[config.mk]
export PLATFORM = ihp-sg13g2
export DESIGN_NAME = uart_receive
export DESIGN_NICKNAME = d
export VERILOG_FILES = /design/src/rtl/uart_pkg.sv /design/src/rtl/uart_rx_sync.sv /design/src/rtl/uart_receive.sv
export SDC_FILE = /design/constraint.sdc
export NUM_CORES = 1
export LEC_CHECK = 0
export BUFFER_PORTS_ARGS = -buffer_cell sg13g2_buf_2
export CAP_MARGIN = 30
export CORE_ASPECT_RATIO = 1.25
export CORE_MARGIN = 22
export CORE_UTILIZATION = 40
export DETAILED_ROUTE_END_ITERATION = 16
export PLACE_DENSITY_LB_ADDON = 0.05
export SLEW_MARGIN = 25
export SYNTH_ARGS = -nofsm -noshare
export SYNTH_HDL_FRONTEND = slang
export SYNTH_SLANG_ARGS = --single-unit
[constraint.sdc]
create_clock -name clock -period 4 [get_ports clock]
set_clock_uncertainty 0.1 [all_clocks]
set_input_delay 0.8 -clock clock [delete_from_list [all_inputs] [get_ports clock]]
set_output_delay 0.8 -clock clock [all_outputs]
set_load 0.02 [all_outputs]
[src/rtl/uart_pkg.sv]
// -----------------------------------------------------------------------------
// uart_pkg
// Declarations shared by the UART receiver and transmitter:
//   - rx_state_e        : receiver state encoding
//   - calc_bit_cycles() : clocks per serial bit for a given clock and baud rate
//   - calc_half_cycles(): clocks per half bit (mid-bit sampling offset)
// -----------------------------------------------------------------------------
package uart_pkg;

    // Receiver frame-tracking states.
    typedef enum logic [1:0] {
        RX_IDLE  = 2'd0,
        RX_START = 2'd1,
        RX_DATA  = 2'd2,
        RX_STOP  = 2'd3
    } rx_state_e;

    // Integer division: any fractional remainder becomes a small baud-rate
    // error that the mid-bit sampling absorbs.
    function automatic int unsigned calc_bit_cycles(input int unsigned clk_hz,
                                                    input int unsigned baud);
        return clk_hz / baud;
    endfunction

    function automatic int unsigned calc_half_cycles(input int unsigned clk_hz,
                                                     input int unsigned baud);
        return calc_bit_cycles(clk_hz, baud) / 2;
    endfunction

endpackage

[src/rtl/uart_rx_sync.sv]
// -----------------------------------------------------------------------------
// uart_rx_sync
// Two-flop synchronizer for the asynchronous serial line plus a falling-edge
// detector on the synchronized value.
//
// Ports:
//   clock_i    : system clock
//   reset_i    : synchronous active-high reset (all flops preset to idle-high)
//   rx_i       : raw asynchronous serial input, idle high
//   rx_sync_o  : synchronized serial line
//   fall_o     : one-cycle pulse when rx_sync_o goes 1 -> 0
// -----------------------------------------------------------------------------
module uart_rx_sync (
    input  logic clock_i,
    input  logic reset_i,
    input  logic rx_i,
    output logic rx_sync_o,
    output logic fall_o
);

    logic meta_q;   // first stage, may go metastable
    logic sync_q;   // second stage, safe to use
    logic prev_q;   // previous synchronized value, for edge detection

    // Presetting to 1 keeps a reset release from looking like a start edge.
    always_ff @(posedge clock_i) begin
        if (reset_i) begin
            meta_q <= 1'b1;
            sync_q <= 1'b1;
            prev_q <= 1'b1;
        end else begin
            meta_q <= rx_i;
            sync_q <= meta_q;
            prev_q <= sync_q;
        end
    end

    assign rx_sync_o = sync_q;
    assign fall_o    = prev_q & ~sync_q;

endmodule

[src/rtl/uart_receive.sv]
// -----------------------------------------------------------------------------
// uart_receive
// 8N1 UART receiver: 1 start bit, 8 data bits LSB first, 1 stop bit, no
// parity. The line is synchronized, a falling edge in IDLE starts a frame,
// the start bit is re-checked at mid-bit (glitch rejection) and every later
// bit is sampled one bit period after the previous sample point.
//
// Parameters:
//   CLK_HZ : system clock frequency in Hz
//   BAUD   : serial bit rate
//
// Ports:
//   clock      : system clock, all state updates on rising edge
//   reset      : synchronous active-high reset
//   rx         : asynchronous serial line, idle high
//   dataOut    : last correctly framed byte
//   dataValid  : one-cycle pulse, dataOut has just been updated
//   frameError : one-cycle pulse, stop bit was sampled low
//   busy       : high whenever a frame is being tracked (state != IDLE)
//
// Build option:
//   UART_RX_MAJORITY_EN : when defined, each start/data/stop decision is the
//   2-of-3 majority of the synchronized line over three consecutive clocks
//   centred on the nominal sample point. When undefined a single sample is
//   taken and no voting logic exists.
// -----------------------------------------------------------------------------
module uart_receive
    import uart_pkg::*;
#(
    parameter int unsigned CLK_HZ = 4_992_000,
    parameter int unsigned BAUD   = 9600
) (
    input  logic       clock,
    input  logic       reset,
    input  logic       rx,
    output logic [7:0] dataOut,
    output logic       dataValid,
    output logic       frameError,
    output logic       busy
);

    localparam int unsigned BIT_CYCLES  = calc_bit_cycles(CLK_HZ, BAUD);
    localparam int unsigned HALF_CYCLES = calc_half_cycles(CLK_HZ, BAUD);
    localparam int          CNT_W       = $clog2(BIT_CYCLES);

    // The counter runs from 0, so value N-1 marks the end of N elapsed
    // cycles. With majority voting the start decision moves one clock later
    // so that the three votes straddle the mid-point; since the counter is
    // cleared at that decision, every later decision inherits the same
    // one-clock shift and its votes are centred too.
`ifdef UART_RX_MAJORITY_EN
    localparam int unsigned START_DECIDE = HALF_CYCLES;
`else
    localparam int unsigned START_DECIDE = HALF_CYCLES - 1;
`endif

    localparam logic [CNT_W-1:0] START_LAST = CNT_W'(START_DECIDE);
    localparam logic [CNT_W-1:0] BIT_LAST   = CNT_W'(BIT_CYCLES - 1);

    // -------------------------------------------------------------------------
    // Line synchronizer and start-edge detection
    // -------------------------------------------------------------------------
    logic rx_s;
    logic rx_fall;

    uart_rx_sync u_sync (
        .clock_i   (clock),
        .reset_i   (reset),
        .rx_i      (rx),
        .rx_sync_o (rx_s),
        .fall_o    (rx_fall)
    );

    // -------------------------------------------------------------------------
    // Bit decision: single sample or 2-of-3 vote
    // -------------------------------------------------------------------------
    logic sample_bit;

`ifdef UART_RX_MAJORITY_EN
    // hist_q[0] is rx_s one clock ago, hist_q[1] two clocks ago; together with
    // the current value they form the three votes at the decision clock.
    logic [1:0] hist_q;

    always_ff @(posedge clock) begin
        if (reset) begin
            hist_q <= 2'b11;
        end else begin
            hist_q <= {hist_q[0], rx_s};
        end
    end

    assign sample_bit = (hist_q[1] & hist_q[0]) |
                        (hist_q[1] & rx_s)      |
                        (hist_q[0] & rx_s);
`else
    assign sample_bit = rx_s;
`endif

    // -------------------------------------------------------------------------
    // Frame FSM: state register
    // -------------------------------------------------------------------------
    rx_state_e        state_q, state_d;
    logic [CNT_W-1:0] cnt_q,   cnt_d;     // clocks within the current bit
    logic [2:0]       idx_q,   idx_d;     // data bit being received
    logic [7:0]       shift_q, shift_d;   // data bits assembled so far
    logic [7:0]       data_q,  data_d;    // last good byte
    logic             valid_q, valid_d;
    logic             ferr_q,  ferr_d;
    logic             busy_q,  busy_d;

    always_ff @(posedge clock) begin
        if (reset) begin
            state_q <= RX_IDLE;
            cnt_q   <= '0;
            idx_q   <= 3'd0;
            shift_q <= 8'h00;
            data_q  <= 8'h00;
            valid_q <= 1'b0;
            ferr_q  <= 1'b0;
            busy_q  <= 1'b0;
        end else begin
            state_q <= state_d;
            cnt_q   <= cnt_d;
            idx_q   <= idx_d;
            shift_q <= shift_d;
            data_q  <= data_d;
            valid_q <= valid_d;
            ferr_q  <= ferr_d;
            busy_q  <= busy_d;
        end
    end

    // -------------------------------------------------------------------------
    // Frame FSM: next-state and output logic
    // -------------------------------------------------------------------------
    always_comb begin
        state_d = state_q;
        cnt_d   = cnt_q;
        idx_d   = idx_q;
        shift_d = shift_q;
        data_d  = data_q;
        valid_d = 1'b0;
        ferr_d  = 1'b0;

        unique case (state_q)
            RX_IDLE: begin
                // Only a genuine 1 -> 0 transition starts a frame, so a line
                // stuck low after a break cannot retrigger reception.
                if (rx_fall) begin
                    state_d = RX_START;
                    cnt_d   = '0;
                end
            end

            RX_START: begin
                if (cnt_q == START_LAST) begin
                    cnt_d = '0;
                    if (!sample_bit) begin
                        state_d = RX_DATA;
                        idx_d   = 3'd0;
                    end else begin
                        // Line back high by mid-bit: noise, not a start bit.
                        state_d = RX_IDLE;
                    end
                end else begin
                    cnt_d = cnt_q + CNT_W'(1);
                end
            end

            RX_DATA: begin
                if (cnt_q == BIT_LAST) begin
                    cnt_d          = '0;
                    shift_d[idx_q] = sample_bit;
                    if (idx_q == 3'd7) begin
                        state_d = RX_STOP;
                    end else begin
                        idx_d = idx_q + 3'd1;
                    end
                end else begin
                    cnt_d = cnt_q + CNT_W'(1);
                end
            end

            RX_STOP: begin
                if (cnt_q == BIT_LAST) begin
                    // Returning to IDLE at mid stop bit leaves half a bit to
                    // catch the start edge of a back-to-back frame.
                    cnt_d   = '0;
                    idx_d   = 3'd0;
                    state_d = RX_IDLE;
                    if (sample_bit) begin
                        data_d  = shift_q;
                        valid_d = 1'b1;
                    end else begin
                        ferr_d  = 1'b1;
                    end
                end else begin
                    cnt_d = cnt_q + CNT_W'(1);
                end
            end

            default: begin
                state_d = RX_IDLE;
                cnt_d   = '0;
                idx_d   = 3'd0;
            end
        endcase

        // Registered from the next state so busy lines up with state_q.
        busy_d = (state_d != RX_IDLE);
    end

    assign dataOut    = data_q;
    assign dataValid  = valid_q;
    assign frameError = ferr_q;
    assign busy       = busy_q;

endmodule

[ihp-sg13g2_excerpts/config.mk]
# From ihp-sg13g2/config.mk (excerpt)
# The design's config.mk overrides what is set with ?=.
export DONT_USE_CELLS += \
sg13g2_lgcp_1 \
sg13g2_sighold \
sg13g2_slgcp_1 \
sg13g2_dfrbp_2
export IO_PLACER_V ?= Metal2
export IO_PLACER_H ?= Metal3
export MIN_ROUTING_LAYER    ?= Metal2
export MAX_ROUTING_LAYER    ?= Metal5
[ihp-sg13g2_excerpts/tech.lef]
# From ihp-sg13g2/lef/sg13g2_tech.lef (excerpt)
LAYER Metal1
  TYPE ROUTING ;
  DIRECTION HORIZONTAL ;
  PITCH 0.42 ;
  WIDTH 0.16 ;
END Metal1
LAYER Metal2
  TYPE ROUTING ;
  DIRECTION VERTICAL ;
  PITCH 0.48 ;
  WIDTH 0.20 ;
END Metal2
LAYER Metal3
  TYPE ROUTING ;
  DIRECTION HORIZONTAL ;
  PITCH 0.42 ;
  WIDTH 0.20 ;
END Metal3
LAYER Metal4
  TYPE ROUTING ;
  DIRECTION VERTICAL ;
  PITCH 0.48 ;
  WIDTH 0.20 ;
END Metal4
LAYER Metal5
  TYPE ROUTING ;
  DIRECTION HORIZONTAL ;
  PITCH 0.42 ;
  WIDTH 0.20 ;
END Metal5
# From ihp-sg13g2/lef/sg13g2_stdcell.lef (excerpt)
SITE CoreSite
  CLASS CORE ;
  SIZE 0.48 BY 3.78 ;
END CoreSite
[ihp-sg13g2_excerpts/setRC.tcl]
# From ihp-sg13g2/setRC.tcl (excerpt)
# Resistance in kohm and capacitance in pF, per um of wire. Final timing uses extracted values instead.
set_layer_rc -layer Metal2 -resistance 2.53519E-03 -capacitance 1.69121E-04
set_layer_rc -layer Metal3 -resistance 1.54329E-03 -capacitance 1.82832E-04
set_layer_rc -layer Metal4 -resistance 6.31424E-04 -capacitance 1.66454E-04
set_layer_rc -layer Metal5 -resistance 6.84051E-04 -capacitance 8.57431E-05
set_wire_rc -signal -resistance 2.07259E-03 -capacitance 1.73072E-04
set_wire_rc -clock -resistance 2.48603E-03 -capacitance 1.44812E-04
[ihp-sg13g2_excerpts/cells.lib]
/* Excerpt of the cell library that the flow read, with its values unchanged. Cells: for some kinds
   of gate, the type with the most total area after synthesis of the first run. It also covers part
   of the worst setup path after layout of the first run. Delay tables are given for some arcs of
   that path, cut to the rows and columns near its slews and loads. Everything else is left out. */
/* ihp-sg13g2/lib/sg13g2_stdcell_typ_1p20V_25C.lib */
library (sg13g2_stdcell_typ_1p20V_25C) {
  delay_model : table_lookup;
  capacitive_load_unit (1,pf);
  leakage_power_unit : "1pW";
  time_unit : "1ns";
  voltage_unit : "1V";
  nom_temperature : 25;
  nom_voltage : 1.2;
  operating_conditions (sg13g2_stdcell_typ_1p20V_25C) {
    process : 1;
    temperature : 25;
    voltage : 1.2;
  }
  lu_table_template (TIMING_DELAY_7x7ds1) {
    variable_1 : input_net_transition;
    variable_2 : total_output_net_capacitance;
  }
  cell (sg13g2_a21oi_1) {
    area : 9.072;
    cell_leakage_power : 114.477;
    pin (Y) {
      direction : "output";
      function : "!((A1*A2)+B1)";
      timing () {
        related_pin : "A2";
        timing_sense : negative_unate;
        timing_type : combinational;
        cell_fall (TIMING_DELAY_7x7ds1) {
          index_1 ("0.0186, 0.0966");
          index_2 ("0.001, 0.0234");
          values ( \
            "0.0437264, 0.138243", \
            "0.0725252, 0.175583" \
          );
        }
      }
    }
    pin (A1) {
      direction : "input";
      capacitance : 0.00301392;
    }
    pin (A2) {
      direction : "input";
      capacitance : 0.00304949;
    }
    pin (B1) {
      direction : "input";
      capacitance : 0.00287829;
    }
  }
  cell (sg13g2_buf_1) {
    area : 7.2576;
    pin (X) {
      direction : "output";
      function : "A";
      timing () {
        related_pin : "A";
        timing_sense : positive_unate;
        timing_type : combinational;
        cell_rise (TIMING_DELAY_7x7ds1) {
          index_1 ("0.174, 0.3294");
          index_2 ("0.0234, 0.039");
          values ( \
            "0.170779, 0.214343", \
            "0.202704, 0.246186" \
          );
        }
      }
    }
    pin (A) {
      direction : "input";
      capacitance : 0.00226339;
    }
  }
  cell (sg13g2_dfrbpq_1) {
    area : 48.9888;
    cell_leakage_power : 510.516;
    pin (Q) {
      direction : "output";
      function : "IQ";
      timing () {
        related_pin : "CLK";
        timing_sense : non_unate;
        timing_type : rising_edge;
        cell_fall (TIMING_DELAY_7x7ds1) {
          index_1 ("0.0186, 0.0966, 0.174");
          index_2 ("0.001, 0.0234");
          values ( \
            "0.154285, 0.209118", \
            "0.191894, 0.246853", \
            "0.217177, 0.272107" \
          );
        }
      }
    }
    pin (CLK) {
      direction : "input";
      capacitance : 0.00276968;
    }
    pin (D) {
      direction : "input";
      capacitance : 0.00141962;
    }
    pin (RESET_B) {
      direction : "input";
      capacitance : 0.00508666;
    }
    ff (IQ,IQN) {
      clear : "RESET_B'";
      clocked_on : "CLK";
      next_state : "D";
    }
  }
  cell (sg13g2_mux2_1) {
    area : 18.144;
    cell_leakage_power : 246.339;
    pin (X) {
      direction : "output";
      function : "(!S*A0)+(S*A1)";
    }
    pin (A0) {
      direction : "input";
      capacitance : 0.00278055;
    }
    pin (A1) {
      direction : "input";
      capacitance : 0.00288461;
    }
    pin (S) {
      direction : "input";
      capacitance : 0.00505031;
    }
  }
  cell (sg13g2_nand2b_1) {
    area : 9.072;
    pin (Y) {
      direction : "output";
      function : "!(!A_N*B)";
      timing () {
        related_pin : "A_N";
        timing_sense : positive_unate;
        timing_type : combinational;
        cell_rise (TIMING_DELAY_7x7ds1) {
          index_1 ("0.0186, 0.0966, 0.174, 0.3294");
          index_2 ("0.001, 0.0234, 0.039");
          values ( \
            "0.0520899, 0.117563, 0.161084", \
            "0.0854411, 0.151485, 0.195193", \
            "0.106475, 0.173123, 0.216762", \
            "0.136113, 0.205001, 0.248552" \
          );
        }
      }
    }
    pin (A_N) {
      direction : "input";
      capacitance : 0.00224218;
    }
    pin (B) {
      direction : "input";
      capacitance : 0.00302537;
    }
  }
  cell (sg13g2_nand4_1) {
    area : 10.8864;
    cell_leakage_power : 91.5718;
    pin (Y) {
      direction : "output";
      function : "!(A*B*C*D)";
    }
    pin (A) {
      direction : "input";
      capacitance : 0.00287103;
    }
    pin (B) {
      direction : "input";
      capacitance : 0.00301034;
    }
    pin (C) {
      direction : "input";
      capacitance : 0.00302907;
    }
    pin (D) {
      direction : "input";
      capacitance : 0.00299934;
    }
  }
  cell (sg13g2_nor2_1) {
    area : 7.2576;
    cell_leakage_power : 82.9235;
    pin (Y) {
      direction : "output";
      function : "!(A+B)";
    }
    pin (A) {
      direction : "input";
      capacitance : 0.00304068;
    }
    pin (B) {
      direction : "input";
      capacitance : 0.00291906;
    }
  }
  cell (sg13g2_or4_1) {
    area : 14.5152;
    pin (X) {
      direction : "output";
      function : "(A+B+C+D)";
      timing () {
        related_pin : "A";
        timing_sense : positive_unate;
        timing_type : combinational;
        cell_fall (TIMING_DELAY_7x7ds1) {
          index_1 ("0.0186, 0.0966, 0.174");
          index_2 ("0.001, 0.0234");
          values ( \
            "0.186325, 0.273292", \
            "0.21251, 0.299456", \
            "0.231399, 0.318971" \
          );
        }
      }
    }
    pin (A) {
      direction : "input";
      capacitance : 0.00258785;
    }
    pin (B) {
      direction : "input";
      capacitance : 0.00249715;
    }
    pin (C) {
      direction : "input";
      capacitance : 0.00246439;
    }
    pin (D) {
      direction : "input";
      capacitance : 0.00238229;
    }
  }
}
# Use of the excerpt's cells after synthesis of the first run
# lib_cell n total_area_um2
set synth_cells_by_type {}
lappend synth_cells_by_type {dfrbpq_1 37 1812.6}
lappend synth_cells_by_type {mux2_1 10 181.4}
lappend synth_cells_by_type {nor2_1 21 152.4}
lappend synth_cells_by_type {a21oi_1 16 145.2}
lappend synth_cells_by_type {nand4_1 13 141.5}
lappend synth_cells_by_type {nand2b_1 9 81.6}
lappend synth_cells_by_type {buf_1 8 58.1}
lappend synth_cells_by_type {or4_1 1 14.5}
lappend synth_cells_by_type {{types not in the excerpt (21)} 92 876.3}
lappend synth_cells_by_type {{all cells} 207 3463.7}

# Slew, load and delay along the final worst setup path of the first run
# Extracted parasitics: loads include the wires, and delays are computed at the effective capacitance, not at the whole load.
dict set report layout_launch {
  path_type {register to register}
  launch_clk_at_ns 0.2269
}
# lib_cell arc edges input_wire_delay_ns in_slew_ns output_load_pF cell_delay_ns
set layout_arcs {}
lappend layout_arcs {dfrbpq_1 {CLK -> Q} {rise -> fall} 0.0000 0.0390 0.0199 0.2104}
lappend layout_arcs {or4_1 {A -> X} {fall -> fall} 0.0002 0.0689 0.0146 0.2561}
lappend layout_arcs {or2_1 {A -> X} {fall -> fall} 0.0002 0.0796 0.0304 0.1968}
lappend layout_arcs {nor4_2 {C -> Y} {fall -> rise} 0.0004 0.1058 0.0176 0.2180}
lappend layout_arcs {buf_1 {A -> X} {rise -> rise} 0.0004 0.2102 0.0321 0.2021}
lappend layout_arcs {nand2b_1 {A_N -> Y} {rise -> rise} 0.0005 0.1371 0.0042 0.1059}
lappend layout_arcs {a21oi_1 {A2 -> Y} {rise -> fall} 0.0000 0.0333 0.0026 0.0560}
dict set report layout_capture {
  arrival_ns 1.4738
  required_time_ns 4.0078
  slack_ns 2.5340
}

==> results.ini, run 1 <==
[outcome]
run_status=complete, no violations

[setup_path]
crit_type=flip-flop to flip-flop
cp_max_fo=8
cp-start-kind=flip-flop
cp.arrival_ps=1470
rr_worst_depth=6
reg2reg_slack_ps=2530
worstPathRequired_ps=4010
r2r_end=dataOut[2]
regToRegStartpoint=cnt_q[5]
endpoint=dataOut[2]
setup.worst_path.start=cnt_q[5]
critPathCaptureType=flip-flop

[routing]
drc_errors=0
routed-via-count=1436
drtIter0Drc=81
wl_per_cell_um=20.4
wl_um=5500
drtAntennaViolNets=0
firstDrtPassIters=4
vias_per_cell=5.32

[pwr]
p_total_mw=0.693
p_leak_nw=286
power.density_nw_per_um2=174
vdd_ir_drop_max_mv=0.666

[timing]
fin_crit_ps=1470
drv_fanout=0
fin_ws_ps=2530
finalCritPeriodShare=0.366
slew-limit-headroom=0.901
setup_tns_ps=0
worst_pin_slew_ps=249
drv_slew=0
setup_viol=0
rsz0062_at_grt=no
hold_viol_final=0
fmax_mhz=682
hold_ws_ps=188

[clock_tree]
cts_buffers=9
cts.repair.resized=0
cts_sinks=37
cts_buffer_depth=2
cts-root-buf=buf_4
cts_tree=done
clk_latency_ps=240
clkSlewWorstSetupHoldPaths_ps=40
ctsHoldBuffers=0
cts_setup_buffers=0
h-tree-depth=3

[final_layout]
multi_input_area_sq_um=1500
regArea_sq_um=1810
layout.cells.non_filler=270
nets=272
final_cell_mix=dfrbpq_1 (37), tiehi (37), nor2_1 (21), nand2_1 (17), a21oi_1 (16)
antenna_cells=0
final.fill_count=538
syn_to_final_growth_pct=14.9
drive_gt1_frac=0.0852

[synth]
ys_types=29
synth_top_area_cell=dfrbpq_1
synth-seq-cells=37
postSynthAreaPerCell_sq_um=16.7
yosysWarnings=1
syn_inst=207
ys_seq_area_frac=0.523
synth_flop_cell=dfrbpq_1
synth_area_leaders=dfrbpq_1 (52%), mux2_1 (5.2%), nor2_1 (4.4%)
syn_area_sq_um=3460
synth_top_area_share=0.523

[grt]
antenna_found_initial=0
grt_pass1_vias=1461
grt_overflow_total=0
grt_max_degree=9
grt_use_total=0.0439
grt_pass1_wl_um=8830

[die]
die_height_um=148
io_pins=14
die-area_sq_um=18800
core_sq_um=8480
rows=27
floorplan.initialDensity=0.409
die_width_um=127
tapCellCount=0

[worst_hold_path]
holdPathStages=1
holdCritPathClass=flip-flop to flip-flop

[flow_run]
maxCapViolations=0

[placement]
dpl.cell_count=258
gp_congestion=0.453
post-place-ws_ps=2380
port-buffer-count=13
dp_hpwl_um=4150

## layout make-up
class / count / share of cell area
Tie cell: 37 / 0.0675
Sequential cell: 37 / 0.456
Multi-Input combinational cell: 150 / 0.376
Clock buffer: 9 / 0.0328
Clock inverter: 3 / 0.00410
Inverter: 8 / 0.0109
Timing Repair Buffer: 26 / 0.0534
## synthesized netlist by cell type, drive strengths merged (4+ instances only)
| library cell | count |
|---|---|
| dfrbpq | 37 |
| o21ai | 11 |
| nand2 | 17 |
| a21oi | 16 |
| nor2b | 15 |
| a221oi | 4 |
| or2 | 6 |
| nand4 | 13 |
| nand2b | 9 |
| and2 | 4 |
| nand3 | 6 |
| mux2 | 10 |
| inv | 8 |
| nand3b | 4 |
| buf | 11 |
| nor2 | 21 |
## critical path, stage by stage (launching register included)
cell and delay, ps:
dfrbpq_1 210, or4_1 260, or2_1 200, nor4_2 220
buf_1 200, nand2b_1 110, a21oi_1 60
## flip-flops by register name, summed over array words and instances (netlist names)
name / cells
u_sync.meta_q: 1
shift_q: 8
u_sync.rx_sync_o: 1
dataOut: 8
cnt_q: 10
frameError: 1
idx_q: 3
state_q: 2
dataValid: 1
u_sync.prev_q: 1
busy: 1
## where the power goes
group,switching (mW),internal [mW],total [mW]
combinational,0.0133,0.00423,0.0175
clock,0.0891,0.0846,0.174
sequential,0.00158,0.499,0.501
## metrics by stage
step,util,cell area (sq um)
after CTS,0.469,3980
after global placement,0.452,3830
after floorplan,-,3720
after global routing,0.469,3980
after detailed placement,0.452,3830
final,0.469,3980
## per-layer routing
layer   routed length [um]  up-vias  global-route usage
Metal1                   -      833                   -
Metal2                3380      594               0.126
Metal3                2070        9              0.0578
Metal4                  42        0                   0
Metal5                   0        -                   0
## worst min path at each step
stage                                  end          start  slack, ps
after floorplan           u_sync.rx_sync_o  u_sync.meta_q        170
after global placement    u_sync.rx_sync_o  u_sync.meta_q        170
after detailed placement  u_sync.rx_sync_o  u_sync.meta_q        180
after CTS                 u_sync.rx_sync_o  u_sync.meta_q        190
after global routing      u_sync.rx_sync_o  u_sync.meta_q        200
final                     u_sync.rx_sync_o  u_sync.meta_q        190
## logic make-up (layout without fill, tap and decap cells)
group / after synthesis / count (layout) / synth area share
multiplexers: 10 / 10 / 0.0524
AO/OA/AOI/OAI: 33 / 33 / 0.0943
buffers and inverters: 19 / 46 / 0.0430
XOR/XNOR: 3 / 3 / 0.0126
flip-flops: 37 / 37 / 0.523
AND/OR/NAND/NOR: 104 / 104 / 0.272
other: 1 / 37 / 0.00210
(Power assumes the default switching activity.)
==> run 2, diff against run 1 <==
Clock period 4 ns to 1.49 ns, I/O delays scaled along.
==> results.ini, run 2 (synthesis gave the netlist of run 1 again) <==
[final_layout]
layout.cells.non_filler=277
largest_reg_flops=10
drive_gt1_frac=0.0903
regMostFlops=cnt_q
syn_to_final_growth_pct=16.4
final_cell_mix=dfrbpq_1 (37), tiehi (37), nor2_1 (21), buf_1 (18), nand2_1 (17)
nets=279
antenna_cells=0
final.fill_count=528

[setup_path]
critical_path.slowest_cell=or4_1
critPathCaptureType=flip-flop
rr_worst_depth=6
cp_max_fo=8
worstPathRequired_ps=1490
cp-start-kind=flip-flop
crit_type=flip-flop to flip-flop
cp.arrival_ps=1400
cp_slowest_stage_delay_ps=240
r2r_end=dataOut[2]
regToRegStartpoint=cnt_q[5]
path_cells=or4_1, or2_1, nor4_2, buf_1, nand2b_1, a21oi_1
reg2reg_slack_ps=90

[outcome]
run_status=complete, no violations

[routing]
firstDrtPassIters=4
drtAntennaViolNets=0
drtIter0Drc=57
drc_errors=0
wl_metal2_um=3310
vias_per_cell=5.44
dr_wl_metal3_um=2040
highest_layer=Metal5
metal4WireLength_um=315
wl_per_cell_um=20.5
wl_um=5690
routed-via-count=1507

[timing]
rsz0062_at_grt=no
drv_fanout=0
fin_crit_ps=1400
setup_tns_ps=0
finalCritPeriodShare=0.938
setup_viol=0
fmax_mhz=715
slew-limit-headroom=0.891
hold_viol_final=0
drv_slew=0
worst_pin_slew_ps=273

[die]
io_pins=14
die-area_sq_um=18800
rows=27
floorplan.initialDensity=0.409
die_height_um=148
core_sq_um=8480
die_width_um=127
tapCellCount=0

[grt]
grt_pass1_wl_um=8950
antenna_found_initial=0
grt_overflow_total=0
grt_max_degree=9
grt_pass1_vias=1490
grt_use_total=0.0448

[clock_tree]
h-tree-depth=3
cts_buffers=9
cts_buffer_depth=2
clkSlewWorstSetupHoldPaths_ps=40
ctsHoldBuffers=0
cts_sinks=37
cts_tree=done
cts_setup_buffers=0
cts-root-buf=buf_4
clk_latency_ps=220

[placement]
dpl.cell_count=265
gp_congestion=0.453
port-buffer-count=13
dp_hpwl_um=4380

[worst_hold_path]
worstHoldStart=rx
holdPathStages=2
min_to=u_sync.meta_q
holdCritPathClass=input pin to flip-flop

[pwr]
vdd_ir_drop_max_mv=1.85
power.density_nw_per_um2=457
p_leak_nw=285

[flow_run]
maxCapViolations=0

run 2: area by class of cell:
class                   count  area (sq um)  area share
flip-flops and latches     37          1810       0.449
repair buffers             33           267      0.0661
clock inverters             3          16.3     0.00405
clock buffers               9           131      0.0324
tie cells                  37           269      0.0666
multi-input cells         150          1500       0.371
inverters                   8          43.5      0.0108
run 2: worst max-delay path, delay by kind of cell (launching register included):
kind            cells  cell delay (ps)
simple gates        4              730
compound gates      1               50
buf+inv             1              190
flops               1              210
run 2: how the worst max path moves through the flow:
stage | start | to | slack (ps) | cells after the start
floorplan | cnt_q[5] | dataOut[3] | 150 | 7
global placement | cnt_q[5] | shift_q[5] | 110 | 6
detailed placement | cnt_q[5] | dataOut[5] | 100 | 6
CTS | cnt_q[5] | dataOut[5] | 80 | 6
global route | cnt_q[5] | shift_q[5] | 4 | 6
finish | cnt_q[5] | dataOut[2] | 90 | 6
run 2: per-layer routing:
metal / up-vias / track usage
Metal2: 627 / 0.128
Metal1: 849 / -
Metal4: 2 / 0
Metal5: - / 0
Metal3: 29 / 0.0599
run 2: metrics by stage:
stage / setup slack [ps] / hold WS [ps] / util / total power, mW / area, sq um
4_1_cts: 76.8 / 125 / 0.476 / 1.87 / 4030
5_1_grt: 3.89 / 105 / 0.476 / 1.92 / 4030
3_5_place_dp: 102 / 172 / 0.458 / 1.41 / 3880
6_report: 92.3 / 144 / 0.476 / 1.84 / 4030
3_3_place_gp: 111 / 168 / 0.458 / 1.41 / 3880
2_1_floorplan: 154 / 166 / - / 1.39 / 3720
run 2: timing repair:
action                                  CTS  global route
endpoints found under the hold margin     0             0
resized for setup                         0             1
endpoints found under the setup margin    0             3
run 2: where the power goes:
part	switching, mW	total [mW]	internal [mW]
registers	0.00424	1.35	1.34
clock network	0.221	0.448	0.227
logic	0.0366	0.0487	0.0121
total	0.262	1.84	1.58
==> run 3, diff against run 2 <==
Settings changed: ABC_AREA set to 1.
==> results.ini, run 3 <==
[outcome]
run_status=complete, no violations

[final_layout]
nets=298
regMostFlops=cnt_q
drive_gt1_frac=0.115
final_core_util=0.476
syn_to_final_growth_pct=17.5
antenna_cells=0
fin_area_sq_um=3990
final_cell_mix=dfrbpq_1 (37), tiehi (37), inv_1 (33), a21oi_1 (31), nand2_1 (29)
largest_reg_flops=10

[timing]
drv_fanout=0
finalCritPeriodShare=0.906
slew-limit-headroom=0.886
hold_viol_final=0
setup_viol=0
fin_crit_ps=1350
fin_ws_ps=140
setup_tns_ps=0
worst_pin_slew_ps=285
fmax_mhz=741
drv_slew=0
rsz0062_at_grt=no

[setup_path]
worstPathRequired_ps=1490
cp-start-kind=flip-flop
cp.arrival_ps=1350
crit_type=flip-flop to flip-flop
cp_max_fo=8
critPathCaptureType=flip-flop

[grt]
grt_pass1_vias=1634
grt_pass1_wl_um=9320
antenna_found_initial=0
grt_max_degree=9
grt_overflow_total=0
grt_use_total=0.0458

[synth]
synth_top_area_share=0.534
yosys-top-cells-count=dfrbpq_1 (37), a21oi_1 (31), inv_1 (30)
syn_inst=225
ys_types=28
synth_most_common_cell=dfrbpq_1
synth_flop_cell=dfrbpq_1
postSynthAreaPerCell_sq_um=15.1
synth_area_leaders=dfrbpq_1 (53%), a21oi_1 (8.3%), nand2_1 (6.2%)
synth-seq-cells=37
synth_top_area_cell=dfrbpq_1
syn_area_sq_um=3390
yosysWarnings=1
ys_seq_area_frac=0.534

[die]
die-area_sq_um=18600
die_width_um=126
core_sq_um=8380
rows=27
floorplan.initialDensity=0.405
die_height_um=147
tapCellCount=0
io_pins=14

[worst_hold_path]
holdCritPathClass=input pin to flip-flop

[routing]
routed-via-count=1583
drtAntennaViolNets=0
dr_wl_metal3_um=2100
vias_per_cell=5.35
wl_metal2_um=3450
drtIter0Drc=87
wl_um=5650
metal4WireLength_um=94
drc_errors=0
wl_per_cell_um=19.1
firstDrtPassIters=4

[clock_tree]
cts-root-buf=buf_4
cts_setup_buffers=0
cts_tree=done
cts_buffer_depth=2
clkSlewWorstSetupHoldPaths_ps=40
h-tree-depth=3
cts_buffers=9
ctsHoldBuffers=0
cts_sinks=37
clk_latency_ps=230
cts.repair.resized=0

[placement]
placed_area_sq_um=3840
port-buffer-count=13
dp_hpwl_um=4410
gp_congestion=0.480
post-place-ws_ps=144

[pwr]
p_leak_nw=281
vdd_ir_drop_max_mv=2.57
power.density_nw_per_um2=464

[flow_run]
maxCapViolations=0

## run 3: changes by cell type after synthesis, sizes merged, moves of 8 or more
cell	change
inv	+23
nand4	-12
a21oi	+16
nand2	+14
mux2	-10
nor2b	-12
nor3	+13
nand3	+8
## run 3: layout make-up
type	count	area (sq um)
timing repair buffer	29	252
multi-input combinational	150	1340
inverter	31	171
sequential	37	1810
fill	540	4390
clock inverter	3	16.3
tie	37	269
clock buffer	9	131
## run 3: per-layer routing
layer / up-vias / part of all wire / global-route usage
Metal1: 883 / - / -
Metal2: 680 / 0.61 / 0.130
Metal3: 20 / 0.37 / 0.0618
Metal4: 0 / 0.017 / 0
Metal5: - / 0 / 0
## run 3: logic make-up after synthesis
kind of cell	share of synthesized area
flip-flops	0.534
AND/OR/NAND/NOR	0.248
XOR/XNOR	0.00428
buffers and inverters	0.0700
AO/OA/AOI/OAI	0.142
other	0.00214
## run 3: path summary, 6_finish.rpt
check                              startpoint               end  slack, ps  depth (start not counted)
worst max-delay path                 cnt_q[0]        dataOut[2]        140                          7
worst min-delay path                    reset        shift_q[0]        130                          2
worst max register to register       cnt_q[0]        dataOut[2]        140                          7
worst min register to register  u_sync.meta_q  u_sync.rx_sync_o        170                          1
## run 3: power by group
| part | total (mW) | switching [mW] | internal, mW |
|---|---|---|---|
| registers | 1.35 | 0.00438 | 1.34 |
| logic | 0.0492 | 0.0374 | 0.0118 |
| clock network | 0.457 | 0.230 | 0.227 |
| total | 1.85 | 0.272 | 1.58 |
## run 3: metrics by stage
stage	hold WS (ps)	instances	power, mW
2_1_floorplan	153	261	1.40
3_3_place_gp	156	284	1.41
3_5_place_dp	160	284	1.41
4_1_cts	118	296	1.87
5_1_grt	112	296	1.92
6_report	127	296	1.85
## run 3: worst max-delay path, cell delays in order (launching register included)
cell	delay, ps
dfrbpq_1	250
nand2_2	90
nor3_2	110
nand3_1	140
nor3_2	260
buf_8	160
o21ai_1	60
a21oi_1	70
